### config.mk
export PLATFORM = ihp-sg13g2
export DESIGN_NAME = hex_reader
export DESIGN_NICKNAME = d
export VERILOG_FILES = /design/src/rtl/seg_pkg.sv /design/src/rtl/seg_sync_stable.sv /design/src/rtl/hex_reader.sv
export SDC_FILE = /design/constraint.sdc
export NUM_CORES = 1
export LEC_CHECK = 0
export BUFFER_PORTS_ARGS = -buffer_cell sg13g2_buf_2
export CAP_MARGIN = 20
export CORE_ASPECT_RATIO = 1.1
export CORE_MARGIN = 20
export CORE_UTILIZATION = 30
export DETAILED_ROUTE_END_ITERATION = 10
export GPL_ROUTABILITY_DRIVEN = 0
export SLEW_MARGIN = 15
export SYNTH_ARGS = -nofsm -noshare
export SYNTH_HDL_FRONTEND = slang
export SYNTH_SLANG_ARGS = --single-unit
### constraint.sdc
create_clock -name CLOCK_50 -period 1.9 [get_ports CLOCK_50]
set_clock_uncertainty 0.1 [all_clocks]
set_input_delay 0.38 -clock CLOCK_50 [delete_from_list [all_inputs] [get_ports CLOCK_50]]
set_output_delay 0.38 -clock CLOCK_50 [all_outputs]
set_load 0.02 [all_outputs]
### src/rtl/seg_pkg.sv
// Shared 7-segment definitions: active-low digit patterns, blank, decoder and reader state encoding.
package seg_pkg;

  typedef enum logic {IDLE = 1'b0, TRACK = 1'b1} state_t;

  typedef struct packed {
    logic       ok;
    logic [3:0] value;
  } dec_t;

  localparam logic [6:0] SEG_BLANK = 7'b1111111;
  localparam logic [6:0] SEG_0 = 7'b1000000;
  localparam logic [6:0] SEG_1 = 7'b1111001;
  localparam logic [6:0] SEG_2 = 7'b0100100;
  localparam logic [6:0] SEG_3 = 7'b0110000;
  localparam logic [6:0] SEG_4 = 7'b0011001;
  localparam logic [6:0] SEG_5 = 7'b0010010;
  localparam logic [6:0] SEG_6 = 7'b0000010;
  localparam logic [6:0] SEG_7 = 7'b1111000;
  localparam logic [6:0] SEG_8 = 7'b0000000;
  localparam logic [6:0] SEG_9 = 7'b0011000;
  localparam logic [6:0] SEG_A = 7'b0001000;
  localparam logic [6:0] SEG_B = 7'b0000011;
  localparam logic [6:0] SEG_C = 7'b1000110;
  localparam logic [6:0] SEG_D = 7'b0100001;
  localparam logic [6:0] SEG_E = 7'b0000110;
  localparam logic [6:0] SEG_F = 7'b0001110;

  function automatic dec_t seg_decode(input logic [6:0] pat);
    dec_t d;
    d.ok    = 1'b1;
    d.value = 4'h0;
    case (pat)
      SEG_0: d.value = 4'h0;
      SEG_1: d.value = 4'h1;
      SEG_2: d.value = 4'h2;
      SEG_3: d.value = 4'h3;
      SEG_4: d.value = 4'h4;
      SEG_5: d.value = 4'h5;
      SEG_6: d.value = 4'h6;
      SEG_7: d.value = 4'h7;
      SEG_8: d.value = 4'h8;
      SEG_9: d.value = 4'h9;
      SEG_A: d.value = 4'hA;
      SEG_B: d.value = 4'hB;
      SEG_C: d.value = 4'hC;
      SEG_D: d.value = 4'hD;
      SEG_E: d.value = 4'hE;
      SEG_F: d.value = 4'hF;
      default: d.ok = 1'b0;
    endcase
    return d;
  endfunction

endpackage

### src/rtl/seg_sync_stable.sv
// Two-flop synchronizer followed by a run-length stability filter; strobes accept
// once per stable run whose pattern differs from the last accepted one.
module seg_sync_stable
  import seg_pkg::*;
#(
  parameter int STABLE_CYCLES = 4
) (
  input  logic       CLOCK_50,
  input  logic       resetn,
  input  logic [6:0] seg_in,
  output logic       accept,
  output logic [6:0] pattern
);

  localparam logic [7:0] RUN_MAX  = 8'(STABLE_CYCLES);
  localparam logic [7:0] RUN_FIRE = 8'(STABLE_CYCLES - 1);

  logic [6:0] seg_p0, seg_p1, hold_p2;
  logic [7:0] run_cnt;

  always_ff @(posedge CLOCK_50 or negedge resetn) begin
    if (!resetn) begin
      seg_p0  <= SEG_BLANK;
      seg_p1  <= SEG_BLANK;
      hold_p2 <= SEG_BLANK;
      run_cnt <= 8'd0;
      accept  <= 1'b0;
      pattern <= SEG_BLANK;
    end else begin
      // stage p0/p1: metastability guard
      seg_p0 <= seg_in;
      seg_p1 <= seg_p0;
      accept <= 1'b0;
      // stage p2: run-length count; saturates so a held pattern fires only once
      if (seg_p1 != hold_p2) begin
        hold_p2 <= seg_p1;
        run_cnt <= 8'd1;
      end else if (run_cnt < RUN_MAX) begin
        run_cnt <= run_cnt + 8'd1;
        if (run_cnt == RUN_FIRE && seg_p1 != pattern) begin
          accept  <= 1'b1;
          pattern <= seg_p1;
        end
      end
    end
  end

endmodule

### src/rtl/hex_reader.sv
// Reads digits from an external active-low 7-segment driver, reporting each new digit,
// illegal patterns, decade-sequence breaks and the cycle period between digits.
module hex_reader
  import seg_pkg::*;
#(
  parameter int STABLE_CYCLES = 4,
  parameter int PERIOD_W      = 32
) (
  input  logic                CLOCK_50,
  input  logic                resetn,
  input  logic [6:0]          seg_in,
  output logic [3:0]          digit,
  output logic                digit_valid,
  output logic                bad_pattern,
  output logic                seq_err,
  output logic [PERIOD_W-1:0] period,
  output logic                period_valid
);

  logic                accept;
  logic [6:0]          pattern;
  dec_t                dec;
  state_t              state;
  logic [PERIOD_W-1:0] per_cnt;

  function automatic logic [PERIOD_W-1:0] sat_inc(input logic [PERIOD_W-1:0] v);
    return (&v) ? v : v + PERIOD_W'(1);
  endfunction

  function automatic logic [3:0] decade_next(input logic [3:0] d);
    return (d >= 4'd9) ? 4'd0 : d + 4'd1;
  endfunction

  seg_sync_stable #(.STABLE_CYCLES(STABLE_CYCLES)) u_filter (
    .CLOCK_50 (CLOCK_50),
    .resetn   (resetn),
    .seg_in   (seg_in),
    .accept   (accept),
    .pattern  (pattern)
  );

  assign dec = seg_decode(pattern);

  always_ff @(posedge CLOCK_50 or negedge resetn) begin
    if (!resetn) begin
      state        <= IDLE;
      per_cnt      <= '0;
      digit        <= 4'd0;
      period       <= '0;
      digit_valid  <= 1'b0;
      period_valid <= 1'b0;
      seq_err      <= 1'b0;
      bad_pattern  <= 1'b0;
    end else begin
      // stage p3: classify the accepted pattern and update digit/period
      digit_valid  <= 1'b0;
      period_valid <= 1'b0;
      seq_err      <= 1'b0;
      bad_pattern  <= 1'b0;
      if (state == TRACK) per_cnt <= sat_inc(per_cnt);
      if (accept && pattern != SEG_BLANK) begin
        if (dec.ok) begin
          digit       <= dec.value;
          digit_valid <= 1'b1;
          per_cnt     <= PERIOD_W'(1);
          if (state == IDLE) begin
            state <= TRACK;
          end else begin
            period       <= per_cnt;
            period_valid <= 1'b1;
            seq_err      <= (dec.value != decade_next(digit));
          end
        end else begin
          bad_pattern <= 1'b1;
        end
      end
    end
  end

endmodule

### ihp-sg13g2_excerpts/config.mk
# Excerpt of ihp-sg13g2/config.mk
# A value set with ?= is a default, which the design's own settings replace.
export DONT_USE_CELLS += \
sg13g2_lgcp_1 \
sg13g2_sighold \
sg13g2_slgcp_1 \
sg13g2_dfrbp_2
export IO_PLACER_V ?= Metal2
export IO_PLACER_H ?= Metal3
export MIN_ROUTING_LAYER    ?= Metal2
export MAX_ROUTING_LAYER    ?= Metal5
### ihp-sg13g2_excerpts/tech.lef
# Excerpt of ihp-sg13g2/lef/sg13g2_tech.lef
LAYER Metal2
  TYPE ROUTING ;
  DIRECTION VERTICAL ;
  PITCH 0.48 ;
  WIDTH 0.20 ;
END Metal2
LAYER Metal3
  TYPE ROUTING ;
  DIRECTION HORIZONTAL ;
  PITCH 0.42 ;
  WIDTH 0.20 ;
END Metal3
LAYER Metal4
  TYPE ROUTING ;
  DIRECTION VERTICAL ;
  PITCH 0.48 ;
  WIDTH 0.20 ;
END Metal4
LAYER Metal5
  TYPE ROUTING ;
  DIRECTION HORIZONTAL ;
  PITCH 0.42 ;
  WIDTH 0.20 ;
END Metal5
# Excerpt of ihp-sg13g2/lef/sg13g2_stdcell.lef
SITE CoreSite
  CLASS CORE ;
  SIZE 0.48 BY 3.78 ;
END CoreSite
### ihp-sg13g2_excerpts/setRC.tcl
# Excerpt of ihp-sg13g2/setRC.tcl
# kohm/um and pF/um, for estimates until the routed wires are extracted.
set_layer_rc -layer Metal2 -resistance 2.53519E-03 -capacitance 1.69121E-04
set_layer_rc -layer Metal3 -resistance 1.54329E-03 -capacitance 1.82832E-04
set_layer_rc -layer Metal4 -resistance 6.31424E-04 -capacitance 1.66454E-04
set_layer_rc -layer Metal5 -resistance 6.84051E-04 -capacitance 8.57431E-05
set_wire_rc -signal -resistance 2.07259E-03 -capacitance 1.73072E-04
set_wire_rc -clock -resistance 2.48603E-03 -capacitance 1.44812E-04
### ihp-sg13g2_excerpts/cells.lib
/* An excerpt, not the whole library; the values are those that the flow read. It holds, for a
   selection of cell families, the type with the most total area after synthesis of the first run.
   It also covers part of the worst setup path after synthesis of the first run. Delay tables are
   given for some arcs of that path. Where several tables fit an arc's edges, the slowest sets its
   delay; tables that set no delay on this path are left out. Further tables are examples, with
   their first few index points only. Other cells, attributes and tables are omitted. */
/* ihp-sg13g2/lib/sg13g2_stdcell_typ_1p20V_25C.lib */
library (sg13g2_stdcell_typ_1p20V_25C) {
  delay_model : table_lookup;
  capacitive_load_unit (1,pf);
  leakage_power_unit : "1pW";
  time_unit : "1ns";
  voltage_unit : "1V";
  nom_temperature : 25;
  nom_voltage : 1.2;
  operating_conditions (sg13g2_stdcell_typ_1p20V_25C) {
    process : 1;
    temperature : 25;
    voltage : 1.2;
  }
  power_lut_template (POWER_7x7ds1) {
    variable_1 : input_transition_time;
    variable_2 : total_output_net_capacitance;
  }
  lu_table_template (TIMING_DELAY_7x7ds1) {
    variable_1 : input_net_transition;
    variable_2 : total_output_net_capacitance;
  }
  power_lut_template (passive_POWER_7x1ds1) {
    variable_1 : input_transition_time;
  }
  cell (sg13g2_a21oi_1) {
    area : 9.072;
    cell_leakage_power : 114.477;
    pin (Y) {
      direction : "output";
      function : "!((A1*A2)+B1)";
    }
    pin (A1) {
      direction : "input";
      capacitance : 0.00301392;
    }
    pin (A2) {
      direction : "input";
      capacitance : 0.00304949;
    }
    pin (B1) {
      direction : "input";
      capacitance : 0.00287829;
    }
  }
  cell (sg13g2_dfrbpq_1) {
    area : 48.9888;
    cell_leakage_power : 510.516;
    pin (Q) {
      direction : "output";
      function : "IQ";
      timing () {
        related_pin : "CLK";
        timing_sense : non_unate;
        timing_type : rising_edge;
        cell_rise (TIMING_DELAY_7x7ds1) {
          index_1 ("0.0186, 0.0966, 0.174, 0.3294, 0.6408, 1.263, 2.5074");
          index_2 ("0.001, 0.0234, 0.039, 0.0648, 0.108, 0.18, 0.3");
          values ( \
            "0.156312, 0.221556, 0.264872, 0.336742, 0.456284, 0.655461, 0.98727", \
            "0.193883, 0.259702, 0.303134, 0.374646, 0.494267, 0.693571, 1.02603", \
            "0.219552, 0.28525, 0.328671, 0.400172, 0.519756, 0.718981, 1.05283", \
            "0.258003, 0.323679, 0.367198, 0.438686, 0.558207, 0.75734, 1.0894", \
            "0.313349, 0.378983, 0.422406, 0.494019, 0.613563, 0.812697, 1.14462", \
            "0.389671, 0.455303, 0.498808, 0.570266, 0.689911, 0.889149, 1.22102", \
            "0.492522, 0.55849, 0.601935, 0.673454, 0.793027, 0.992345, 1.32417" \
          );
        }
      }
    }
    pin (CLK) {
      direction : "input";
      capacitance : 0.00276968;
      internal_power () {
        rise_power (passive_POWER_7x1ds1) {
          index_1 ("0.0186, 0.0966, 0.174");
          values ( \
            "0.0110468, 0.0106605, 0.0106869" \
          );
        }
      }
    }
    pin (D) {
      direction : "input";
      capacitance : 0.00141962;
    }
    pin (RESET_B) {
      direction : "input";
      capacitance : 0.00508666;
    }
    ff (IQ,IQN) {
      clear : "RESET_B'";
      clocked_on : "CLK";
      next_state : "D";
    }
  }
  cell (sg13g2_mux2_1) {
    area : 18.144;
    cell_leakage_power : 246.339;
    pin (X) {
      direction : "output";
      function : "(!S*A0)+(S*A1)";
      timing () {
        related_pin : "S";
        timing_sense : negative_unate;
        timing_type : combinational;
        when : "(A0 * !A1)";
        cell_rise (TIMING_DELAY_7x7ds1) {
          index_1 ("0.0186, 0.0966, 0.174, 0.3294, 0.6408, 1.263, 2.5074");
          index_2 ("0.001, 0.0234, 0.039, 0.0648, 0.108, 0.18, 0.3");
          values ( \
            "0.115562, 0.184804, 0.228487, 0.300162, 0.420002, 0.619189, 0.950864", \
            "0.148863, 0.218209, 0.261906, 0.333675, 0.453421, 0.652689, 0.984593", \
            "0.169573, 0.238893, 0.282511, 0.354227, 0.473924, 0.673092, 1.00505", \
            "0.198968, 0.268352, 0.312032, 0.383808, 0.503451, 0.702602, 1.03451", \
            "0.239616, 0.309238, 0.352924, 0.424786, 0.544443, 0.743686, 1.07545", \
            "0.291374, 0.361519, 0.405289, 0.477068, 0.596893, 0.796155, 1.12786", \
            "0.354329, 0.426147, 0.46997, 0.541779, 0.661602, 0.861093, 1.19323" \
          );
        }
      }
      internal_power () {
        related_pin : "S";
        rise_power (POWER_7x7ds1) {
          index_1 ("0.0186, 0.0966, 0.174");
          index_2 ("0.001, 0.0234, 0.039");
          values ( \
            "0.00907677, 0.00945737, 0.00948487", \
            "0.00898543, 0.00934673, 0.00940513", \
            "0.00895423, 0.00924473, 0.00930633" \
          );
        }
      }
    }
    pin (A0) {
      direction : "input";
      capacitance : 0.00278055;
    }
    pin (A1) {
      direction : "input";
      capacitance : 0.00288461;
    }
    pin (S) {
      direction : "input";
      capacitance : 0.00505031;
    }
  }
  cell (sg13g2_nor2b_1) {
    area : 9.072;
    pin (Y) {
      direction : "output";
      function : "!(A+!B_N)";
      timing () {
        related_pin : "B_N";
        timing_sense : positive_unate;
        timing_type : combinational;
        cell_rise (TIMING_DELAY_7x7ds1) {
          index_1 ("0.0186, 0.0966, 0.174, 0.3294, 0.6408, 1.263, 2.5074");
          index_2 ("0.001, 0.0234, 0.039, 0.0648, 0.108, 0.18, 0.3");
          values ( \
            "0.0718906, 0.203199, 0.292994, 0.441362, 0.689935, 1.10338, 1.79305", \
            "0.105429, 0.236985, 0.327056, 0.475574, 0.724119, 1.13847, 1.82787", \
            "0.126989, 0.258726, 0.348764, 0.49739, 0.746092, 1.15988, 1.85035", \
            "0.15766, 0.290193, 0.380441, 0.529099, 0.777586, 1.19165, 1.88131", \
            "0.199678, 0.335331, 0.425212, 0.574097, 0.822785, 1.23694, 1.92687", \
            "0.257633, 0.399417, 0.489182, 0.638048, 0.887326, 1.3009, 1.99071", \
            "0.33249, 0.488753, 0.578974, 0.728364, 0.977157, 1.39116, 2.08124" \
          );
        }
      }
    }
    pin (A) {
      direction : "input";
      capacitance : 0.00292348;
    }
    pin (B_N) {
      direction : "input";
      capacitance : 0.00226593;
    }
  }
  cell (sg13g2_xnor2_1) {
    area : 14.5152;
    cell_leakage_power : 194.767;
    pin (Y) {
      direction : "output";
      function : "!(A^B)";
    }
    pin (A) {
      direction : "input";
      capacitance : 0.00562179;
    }
    pin (B) {
      direction : "input";
      capacitance : 0.00508831;
    }
  }
}
* Yosys cells after proc, flatten, opt, wreduce, memory -nomap -nowiden *
Index checks and enable logic that the tools add are counted.

word-level totals
  flip-flop bits (word level) = 110
  input port bits = 9
  output and inout port bits = 40
  logic and storage cells = 71

cells by class
  add/sub/neg operators = 3
  $lt $le $gt $ge = 2
  eq/ne operators = 20
  muxes and demuxes = 22
  bitwise gates (word level) = 1
  reductions and logical operators = 9

operators by type and width
  cell                                                         number
  2-to-1 mux 32 bit                                            4
  one-hot mux 4 bit (15 select lines)                          1
  adder 32 x 1 -> 32 bit (second input constant)               1
  AND reduction 32 bit                                         1
  equality test 7 bit (second input constant)                  4
  equality test 7 x 5 -> 1 bit (second input constant)         3
  equality test 7 x 6 -> 1 bit (second input constant)         3
  2-to-1 mux 8 bit                                             2
  OR reduction 16 bit                                          1
  equality test 7 x 2 -> 1 bit (second input constant)         2
  equality test 7 x 4 -> 1 bit (second input constant)         2
  2-to-1 mux 1 bit                                             14
  inequality test 7 bit                                        2
  adder 8 x 1 -> 8 bit (second input constant)                 1
  equality test 8 x 2 -> 1 bit (second input constant)         1
  less-than comparator 8 x 3 -> 1 bit (second input constant)  1
  equality test 7 x 3 -> 1 bit (second input constant)         1
  zero test 7 bit                                              1
  inequality test 7 bit (second input constant)                1
  AND reduction 3 bit                                          2
  adder 4 x 1 -> 4 bit (second input constant)                 1
  greater-or-equal comparator 4 bit (second input constant)    1
  2-to-1 mux 4 bit                                             1
  inequality test 4 bit                                        1
  other kinds (4)                                              5

* Depth between registers and ports, before layout *
Gate-level depths: netlist of the first run.

  depth in word-level cells = 6
  mapped depth = 12
  depth with buffers taken out = 8

* By module *
From an unflattened synthesis of the first run, not the netlist that was laid out.

second synthesis, totals
  cells, all modules = 457
  area, all modules = 9195.2 um^2

modules (own cells, without submodules)
  module           times used  cells each  area an instance (um^2)  sequential area each (um^2)
  hex_reader       1           354         6658.7                   3576.2
  seg_sync_stable  1           103         2536.5                   1812.6

* Worst setup path after synthesis of the first run *
No wires, ideal clock.

  kind = reg-to-reg
  start = reg state
  end = reg per_cnt[28]
  library setup time = 0.124 ns
  data arrival time = 1.340 ns
  slack = 0.336 ns
  cell stages (with the launch flop) = 10
  path buffers = 1
  cell sequence = dfrbpq_1 > and4_1 > buf_8 > and4_1 > nand3_1 > or2_1 > nor2_2 > nand3_1 > mux2_1 > nor2b_1

between the ends
  word-level cells in the longest chain between the ends = 3

RTL lines
  what                    RTL line          RTL
  from (decl)             hex_reader.sv:23  state_t state;
  from (signal assigned)  hex_reader.sv:46  state <= IDLE;
  from (signal assigned)  hex_reader.sv:67  state <= TRACK;
  2-to-1 mux 32 bit *     hex_reader.sv:60  if (state == TRACK) per_cnt <= sat_inc(per_cnt);
  2-to-1 mux 32 bit       hex_reader.sv:62  if (dec.ok) begin
  2-to-1 mux 32 bit *     hex_reader.sv:61  if (accept && pattern != SEG_BLANK) begin
  to (signal assigned)    hex_reader.sv:60
  to (decl)               hex_reader.sv:24  logic [PERIOD_W-1:0] per_cnt;

Every way passes the cells marked *; elsewhere a longest branch is shown, timed or not.
A chain may end at the register's enable or synchronous reset.

* Final worst setup path of the first run *
  start = reg u_filter.pattern[1]
  end = reg period[28]

between the ends
  word-level cells in the longest chain between the ends = 4
  elaborated cells on any way between the ends = 21
  those cells by class = 16 x eq/ne; 1 x mux; 4 x reduce/logical

RTL lines
  what                                                  RTL line               RTL
  from (decl)                                           seg_sync_stable.sv:12  output logic [6:0] pattern
  from (signal assigned)                                seg_sync_stable.sv:42  pattern <= seg_p1;
  equality test 7 x 4 -> 1 bit (tied with other cells)  seg_pkg.sv:33          case (pat)
  OR reduction 16 bit (no line)                         -
  2-to-1 mux 1 bit                                      seg_pkg.sv:33
  AND reduction 3 bit (no line) *                       -
  to (signal assigned)                                  hex_reader.sv:69       period <= per_cnt;
  to (decl)                                             hex_reader.sv:16       output logic [PERIOD_W-1:0] period,

Marked as above.

* The excerpt's cells in the synthesized netlist of the first run *
cells by type
  cell              number  area (um^2)
  dfrbpq_1          110     5388.8
  mux2_1            40      725.8
  a21oi_1           35      317.5
  xnor2_1           19      275.8
  nor2b_1           8       72.6
  other types (30)  246     2547.1
  total             458     9327.5

* Worst setup path after synthesis of the first run, arc by arc *
No wires, ideal clock.

start of the path
  kind = reg-to-reg
  clock arrival at the launching flip-flop = 0.0000 ns

arc by arc
  cell      timing arc  transitions  slew at the input (ns)  fanout  load capacitance (pF)  arc delay (ns)  output arrival (ns)
  dfrbpq_1  CLK->Q      rise->rise   0.0000                  6       0.0222                 0.2088          0.2088
  and4_1    C->X        rise->rise   0.0984                  1       0.0087                 0.1932          0.4021
  buf_8     A->X        rise->rise   0.0608                  6       0.0197                 0.0837          0.4858
  and4_1    C->X        rise->rise   0.0253                  2       0.0082                 0.1650          0.6508
  nand3_1   B->Y        rise->fall   0.0592                  2       0.0051                 0.0924          0.7431
  or2_1     B->X        fall->fall   0.0759                  3       0.0137                 0.1466          0.8897
  nor2_2    B->Y        fall->rise   0.0595                  7       0.0225                 0.1140          1.0037
  nand3_1   B->Y        rise->fall   0.1259                  1       0.0050                 0.1125          1.1161
  mux2_1    S->X        fall->rise   0.0774                  1       0.0023                 0.1447          1.2608
  nor2b_1   B_N->Y      rise->rise   0.0308                  1       0.0014                 0.0796          1.3404

end of the path
  data arrival time = 1.3404 ns
  required time = 1.6759 ns
  slack = 0.3356 ns

==> results of run 1 <==
## worst max path at each step
stage                             end  slack, ns  cells past startpoint
after global placement        seq_err       0.16                     10
after global routing       period[28]     -0.005                     10
final                      period[28]       0.13                     11
after floorplan           per_cnt[28]       0.34                      9
after detailed placement   period[13]       0.12                     10
after CTS                  period[13]       0.10                     10
## power breakdown
| group | internal [mW] | switching (mW) | total [mW] |
|---|---|---|---|
| registers | 3.14 | 0.00908 | 3.15 |
| logic | 0.0203 | 0.0398 | 0.0601 |
| clock network | 1.26 | 0.632 | 1.90 |
## worst reg2reg max path: cells and delay by family, from the launching register on
kind            cells  stage delay (ns)
flops               1             0.24
simple gates        5             0.59
buf+inv             3             0.36
compound gates      2             0.19
mux                 1             0.18
## routing by layer
metal,routed length (µm),vias to the layer above
Metal1,-,1814
Metal2,7691,1567
Metal3,6435,76
Metal4,370,0
Metal5,0,-
## cells by family (layout without fill, tap and decap cells)
kind of cell | after synthesis | count (layout) | synth area share
compound gates | 60 | 60 | 0.06066
xor+xnor | 38 | 38 | 0.05913
flops | 110 | 110 | 0.5777
simple gates | 153 | 153 | 0.1605
mux | 40 | 40 | 0.07781
buf+inv | 57 | 140 | 0.06419
## through the flow
stage | util | instance area [µm²] | TNS (ns) | setup slack, ns
after floorplan | - | 9328 | 0 | 0.3356
after global placement | 0.3191 | 9698 | 0 | 0.1632
after detailed placement | 0.3191 | 9698 | 0 | 0.1153
after CTS | 0.3441 | 10460 | 0 | 0.1045
after global routing | 0.3449 | 10480 | -0.005403 | -0.005403
final | 0.3449 | 10480 | 0 | 0.1266
## registers in the layout (all words and copies together) (netlist names)
signal and cells:
per_cnt 32, seq_err 1, u_filter.seg_p0 7, digit_valid 1, u_filter.seg_p1 7, period_valid 1, u_filter.hold_p2 7, digit 4
u_filter.accept 1, u_filter.pattern 7, bad_pattern 1, state 1, period 32, u_filter.run_cnt 8
## cell usage in the layout, fill, tap and decap left out, types with 4 or more instances in the layout
| master | count |
|---|---|
| or4_1 | 4 |
| nor2b_1 | 8 |
| nor3_2 | 4 |
| nand2_1 | 24 |
| a22oi_1 | 8 |
| a21oi_1 | 35 |
| nand3_1 | 17 |
| nand4_1 | 8 |
| buf_2 | 53 |
| nor3_1 | 15 |
| o21ai_1 | 15 |
| mux2_1 | 40 |
| and4_1 | 4 |
| dfrbpq_1 | 108 |
| nand3b_1 | 4 |
| and2_1 | 13 |
| inv_1 | 17 |
| buf_1 | 48 |
| buf_16 | 16 |
| xor2_1 | 19 |
| and3_1 | 9 |
| nor2_1 | 21 |
| nor4_1 | 5 |
| xnor2_1 | 19 |
| or2_1 | 5 |
## layout make-up
type / instances / share of cell area
Timing Repair Buffer: 103 / 0.08273
Multi-Input combinational cell: 291 / 0.3205
Sequential cell: 110 / 0.5144
Clock inverter: 2 / 0.001038
Clock buffer: 17 / 0.07148
Inverter: 18 / 0.009865
## what timing repair did
item                                    4_1_cts  5_1_grt
endpoints found under the setup margin        0       12
hold buffers                                  0        0
gates resized for setup                       0        6
==> run metrics, run 1 <==
status=finished, violations left; failing checks=max-fanout violations; gr busiest metal=Metal2; critical path class=reg -> reg; largest net degree at the start of global routing=17; GRT Total Usage=0.04259; worst-path cell chain=buf_1 -> nand2_1 -> o21ai_1 -> a21oi_1 -> nand2_1 -> or4_1 -> nor2b_2 -> nand2_2 -> buf_8 -> buf_2 -> mux2_1; Peak supply drop=7.068 mV; Worst-path clk slew=0.03 ns; worst hold slack=0.08997 ns; IO buf count=48; wirelength, routed=14.50 mm; critical path data required time=1.98 ns; relative max-transition margin=0.8973; max-cap viol count=0; DR vias/cell=6.390; Worst Path Max Fanout=8; Syn Area/Cell=20.37 µm²; HP Start=u_filter.seg_p0[5]; area of the multi-input gates=3360 µm²; count of unique library cells instantiated by Yosys=35; CTS max path bufs=2; Metal3 GRT Util=0.06809; R2R cell count=11; CP max stage delay=0.24 ns; Area Growth Syn to Fin=12.39%; First-pass DRT Iterations=4; Final Net Count=550; pwr/cell area=486.6 nW/µm²; cell taking the most area after synthesis=dfrbpq_1; clk sink count=110; DRC=0; worst-margin pin slew=0.2576 ns; CTS tree=done; CP Launch Type=flip-flop; # Post-CTS Setup Buffers=0; first-pass GRT wire length=23.03 mm; max-fanout violation count=1; storage element area=5392 µm²; Die Y-Extent=224.9 µm; leak pwr=1303 nW; Pins Over Slew Limit=0; HP Class=reg -> reg; Final Cycle Share=0.9334; final hold violation count=0; core area=30,390 µm²; Worst Setup SP=u_filter.pattern[1]; Num CTS Buffers=17; via count=3,457; largest cells by area after synthesis=dfrbpq_1, mux2_1, a21oi_1; cells after synthesis=458; Most Frequent Cell on Critical Path=nand2_1; Seq/Total Area, Yosys=0.5777; worst reg2reg startpoint=u_filter.pattern[1]; remaining antenna violation count=0; worst-skew pair later-pin latency=0.30 ns; Worst setup EP type=flip-flop; H-tree lvl count=4; full die area=46,820 µm²; Ports=49; tap cells=0; ys flop type=dfrbpq_1; root buf cell=buf_8; CP bufs+invs=3; GRT overflow=0; Iter 0 DRT Violations=128; Yosys reg bits=110; Metal2 global-route usage=0.1057; post-route minimum period=1.773 ns; top-count cell post-synth=dfrbpq_1; WL/cell=26.80 µm; critical path's top delay family=simple AND/OR/NAND/NOR gates; syn_nets=467; register-to-register setup slack=0.13 ns; fillers=1,923; top cells by count, synth=dfrbpq_1, mux2_1, a21oi_1; Initial Util=0.3069; critical path arrival=1.85 ns; Cell Area, Synth=9328 µm²; Final setup viols=0; Die Width=208.1 µm; Non-Filler Instances=541; # diodes=0; Overall Power=5.102 mW; WHS Path Cells=0; initial antenna violation count=0; Metal4 Resource Use GR=0; vias in the first global route=3,590; Reg-to-Reg End=period[28]; synth warn=1; hold endpoint=u_filter.seg_p1[5]; Crit-path slowest cell=dfrbpq_1; share of cells above drive strength 1=0.1664; Max Freq=563.9 MHz; Post-DP HPWL=11.15 mm; Synth top area share=0.5777; Placed Cells=522; Site Rows=48
Power figures use the tool's default switching activity.
==> run 2: changes to the inputs <==
==> constraint.sdc (replaced) <==
create_clock -name CLOCK_50 -period 1.5 [get_ports CLOCK_50]
set_clock_uncertainty 0.1 [all_clocks]
set_input_delay 0.3 -clock CLOCK_50 [delete_from_list [all_inputs] [get_ports CLOCK_50]]
set_output_delay 0.3 -clock CLOCK_50 [all_outputs]
set_load 0.02 [all_outputs]
==> run 2 against run 1 <==
Effect of this change:
- the run ends with max-fanout violations, negative setup slack unresolved
- critical path type unchanged
- final cell count grew 20%
- non-clock buffer count is 96 higher
- fmax grew 16%
- largest cell class unchanged
- hold slack better by 0.00084 ns
- clock-buffer cell count increased by 13
- critical endpoint is now period[9]
==> run metrics, run 2 (synthesized netlist as in run 1, its figures left out) <==
status=finished, violations left (unchanged); failing checks=max-fanout violations, negative setup slack (was max-fanout violations); CP bufs+invs=3 (unchanged); max-cap viol count=0 (unchanged); post-route minimum period=1.529 ns (was 1.773 ns); DR vias/cell=5.809 (was 6.390); worst-path cell chain=buf_8 -> nor2_1 -> a22oi_1 -> or2_1 -> nand2_2 -> or4_1 -> nor2b_2 -> nand2_2 -> buf_8 -> buf_16 -> mux2_1 (was buf_1 -> nand2_1 -> o21ai_1 -> a21oi_1 -> nand2_1 -> or4_1 -> nor2b_2 -> nand2_2 -> buf_8 -> buf_2 -> mux2_1); clock network fraction of design power=0.384 (was 0.372); full die area=46,820 µm² (unchanged); final hold violation count=0 (unchanged); post-layout instance area=11,790 µm² (was 10,480 µm²); CP Launch Type=flip-flop (unchanged); Worst setup EP type=flip-flop (unchanged); Iter 0 DRT Violations=160 (was 128); leak pwr=1247 nW (was 1303 nW); clk sink count=110 (unchanged); Num CTS Buffers=17 (unchanged); sequential power share=0.602 (was 0.617); most common cell after layout, fill and taps aside=buf_1 (was dfrbpq_1); initial antenna violation count=0 (unchanged); worst setup margin=-0.02922 ns (was 0.1266 ns); DRC=0 (unchanged); Final Net Count=646 (was 550); Psw=909.0 µW (was 680.5 µW); Crit-path slowest cell=dfrbpq_2 (was dfrbpq_1); Post-Route Setup TNS=-0.4801 ns (was 0 ns); Worst-path clk slew=0.03 ns (about the same); Max Freq=653.9 MHz (was 563.9 MHz); final core utilization=0.3880 (was 0.3449); critical path's top delay family=simple AND/OR/NAND/NOR gates (unchanged); Overall Power=6.621 mW (was 5.102 mW); tap cells=0 (unchanged); Die Width=208.1 µm (unchanged); share of cells above drive strength 1=0.2354 (was 0.1664); critical path data required time=1.58 ns (was 1.98 ns); WL/cell=24.37 µm (was 26.80 µm); GRT overflow=0 (unchanged); Peak supply drop=11.89 mV (was 7.068 mV); via count=3,776 (was 3,457); core area=30,390 µm² (unchanged); max-fanout violation count=1 (unchanged); Worst Path Max Fanout=8 (unchanged); HP Class=reg -> reg (unchanged); Largest regs=per_cnt: 32 flops, period: 32 flops, u_filter.run_cnt: 8 flops (unchanged); First-pass DRT Iterations=4 (unchanged); Area Growth Syn to Fin=26.42% (was 12.39%); CTS tree=done (unchanged); Final Cycle Share=1.019 (was 0.9334); Placed Cells=584 (was 522); Non-Filler Instances=650 (was 541); worst-skew pair later-pin latency=0.30 ns (about the same); CTS max path bufs=2 (unchanged); first-pass GRT wire length=24.98 mm (was 23.03 mm); Comb pwr share=0.015 (was 0.012); switching share of power=0.1373 (was 0.1334); critical path arrival=1.60 ns (was 1.85 ns); pwr/cell area=561.5 nW/µm² (was 486.6 nW/µm²); critical path class=reg -> reg (unchanged); Initial Util=0.3069 (unchanged); CP max stage delay=0.23 ns (was 0.24 ns); largest net degree at the start of global routing=17 (unchanged); Pins Over Slew Limit=0 (unchanged); remaining antenna violation count=0 (unchanged); Post-DP HPWL=12.01 mm (was 11.15 mm); GRT Total Usage=0.04619 (was 0.04259); relative max-transition margin=0.9034 (was 0.8973); wirelength, routed=15.84 mm (was 14.50 mm); H-tree lvl count=4 (unchanged); unrepaired setup endpoints after global routing=true; Site Rows=48 (unchanged); Final setup viols=32 (was 0); root buf cell=buf_8 (unchanged); vias in the first global route=3,921 (was 3,590); Int Pwr=5.711 mW (was 4.420 mW); Ports=49 (unchanged); IO buf count=48 (unchanged); cell area after placement=10,300 µm² (was 9698 µm²); # diodes=0 (unchanged); most frequent cells in the layout=buf_1, dfrbpq_1, buf_2 (was dfrbpq_1, buf_2, buf_1); Die Y-Extent=224.9 µm (unchanged); worst-margin pin slew=0.2421 ns (was 0.2576 ns)
==> run 2: cell type report <==
class | instances | area [µm²]
timing repair buffer | 199 | 1947
sequential | 110 | 5405
fill | 1838 | 18600
clock inverter | 2 | 10.89
multi-input combinational | 291 | 3476
inverter | 18 | 108.9
clock buffer | 30 | 843.7
==> run 2: timing repair <==
item                       4_1_cts  5_1_grt
pin swaps                       14       13
gates resized for setup         25       40
setup buffers                   17       12
hold endpoints to repair         7        0
cloned                           0        0
setup endpoints to repair       71       78
hold buffers                     7        0
==> run 2: worst paths after layout <==
| kind | startpoint | to | slack (ns) | cells past startpoint |
|---|---|---|---|---|
| min in group asynchronous | resetn | u_filter.seg_p1[6] | 0.14 | 1 |
| max in group asynchronous | resetn | per_cnt[27] | 0.71 | 3 |
| min | u_filter.seg_p0[1] | u_filter.seg_p1[1] | 0.09 | 0 |
| max reg2reg | u_filter.pattern[0] | period[9] | -0.03 | 11 |
| max | u_filter.pattern[0] | period[9] | -0.03 | 11 |
| min reg2reg | u_filter.seg_p0[1] | u_filter.seg_p1[1] | 0.09 | 0 |
==> run 2: power groups by stage <==
stage	logic, mW	registers, mW	clock network (mW)
5_1_grt	0.106	3.98	2.69
3_5_place_dp	0.0850	4.02	0
6_report	0.0963	3.98	2.54
2_1_floorplan	0.0241	4.02	0
3_3_place_gp	0.0817	4.02	0
4_1_cts	0.0971	3.98	2.59
==> run 2: per-layer routing <==
layer,vias up,track usage,routed length [µm]
Metal1,2029,-,-
Metal2,1672,0.1214,9012
Metal3,71,0.06817,6508
Metal4,4,0.0003732,296
Metal5,-,0,26
==> run 2: through the flow <==
stage	worst slack (ns)	hold WS, ns
after CTS	-0.04046	0.08948
after global placement	-0.07619	0.08505
after global routing	-0.1307	0.09763
after floorplan	-0.02572	0.08358
final	-0.02922	0.09081
after detailed placement	-0.1506	0.08422
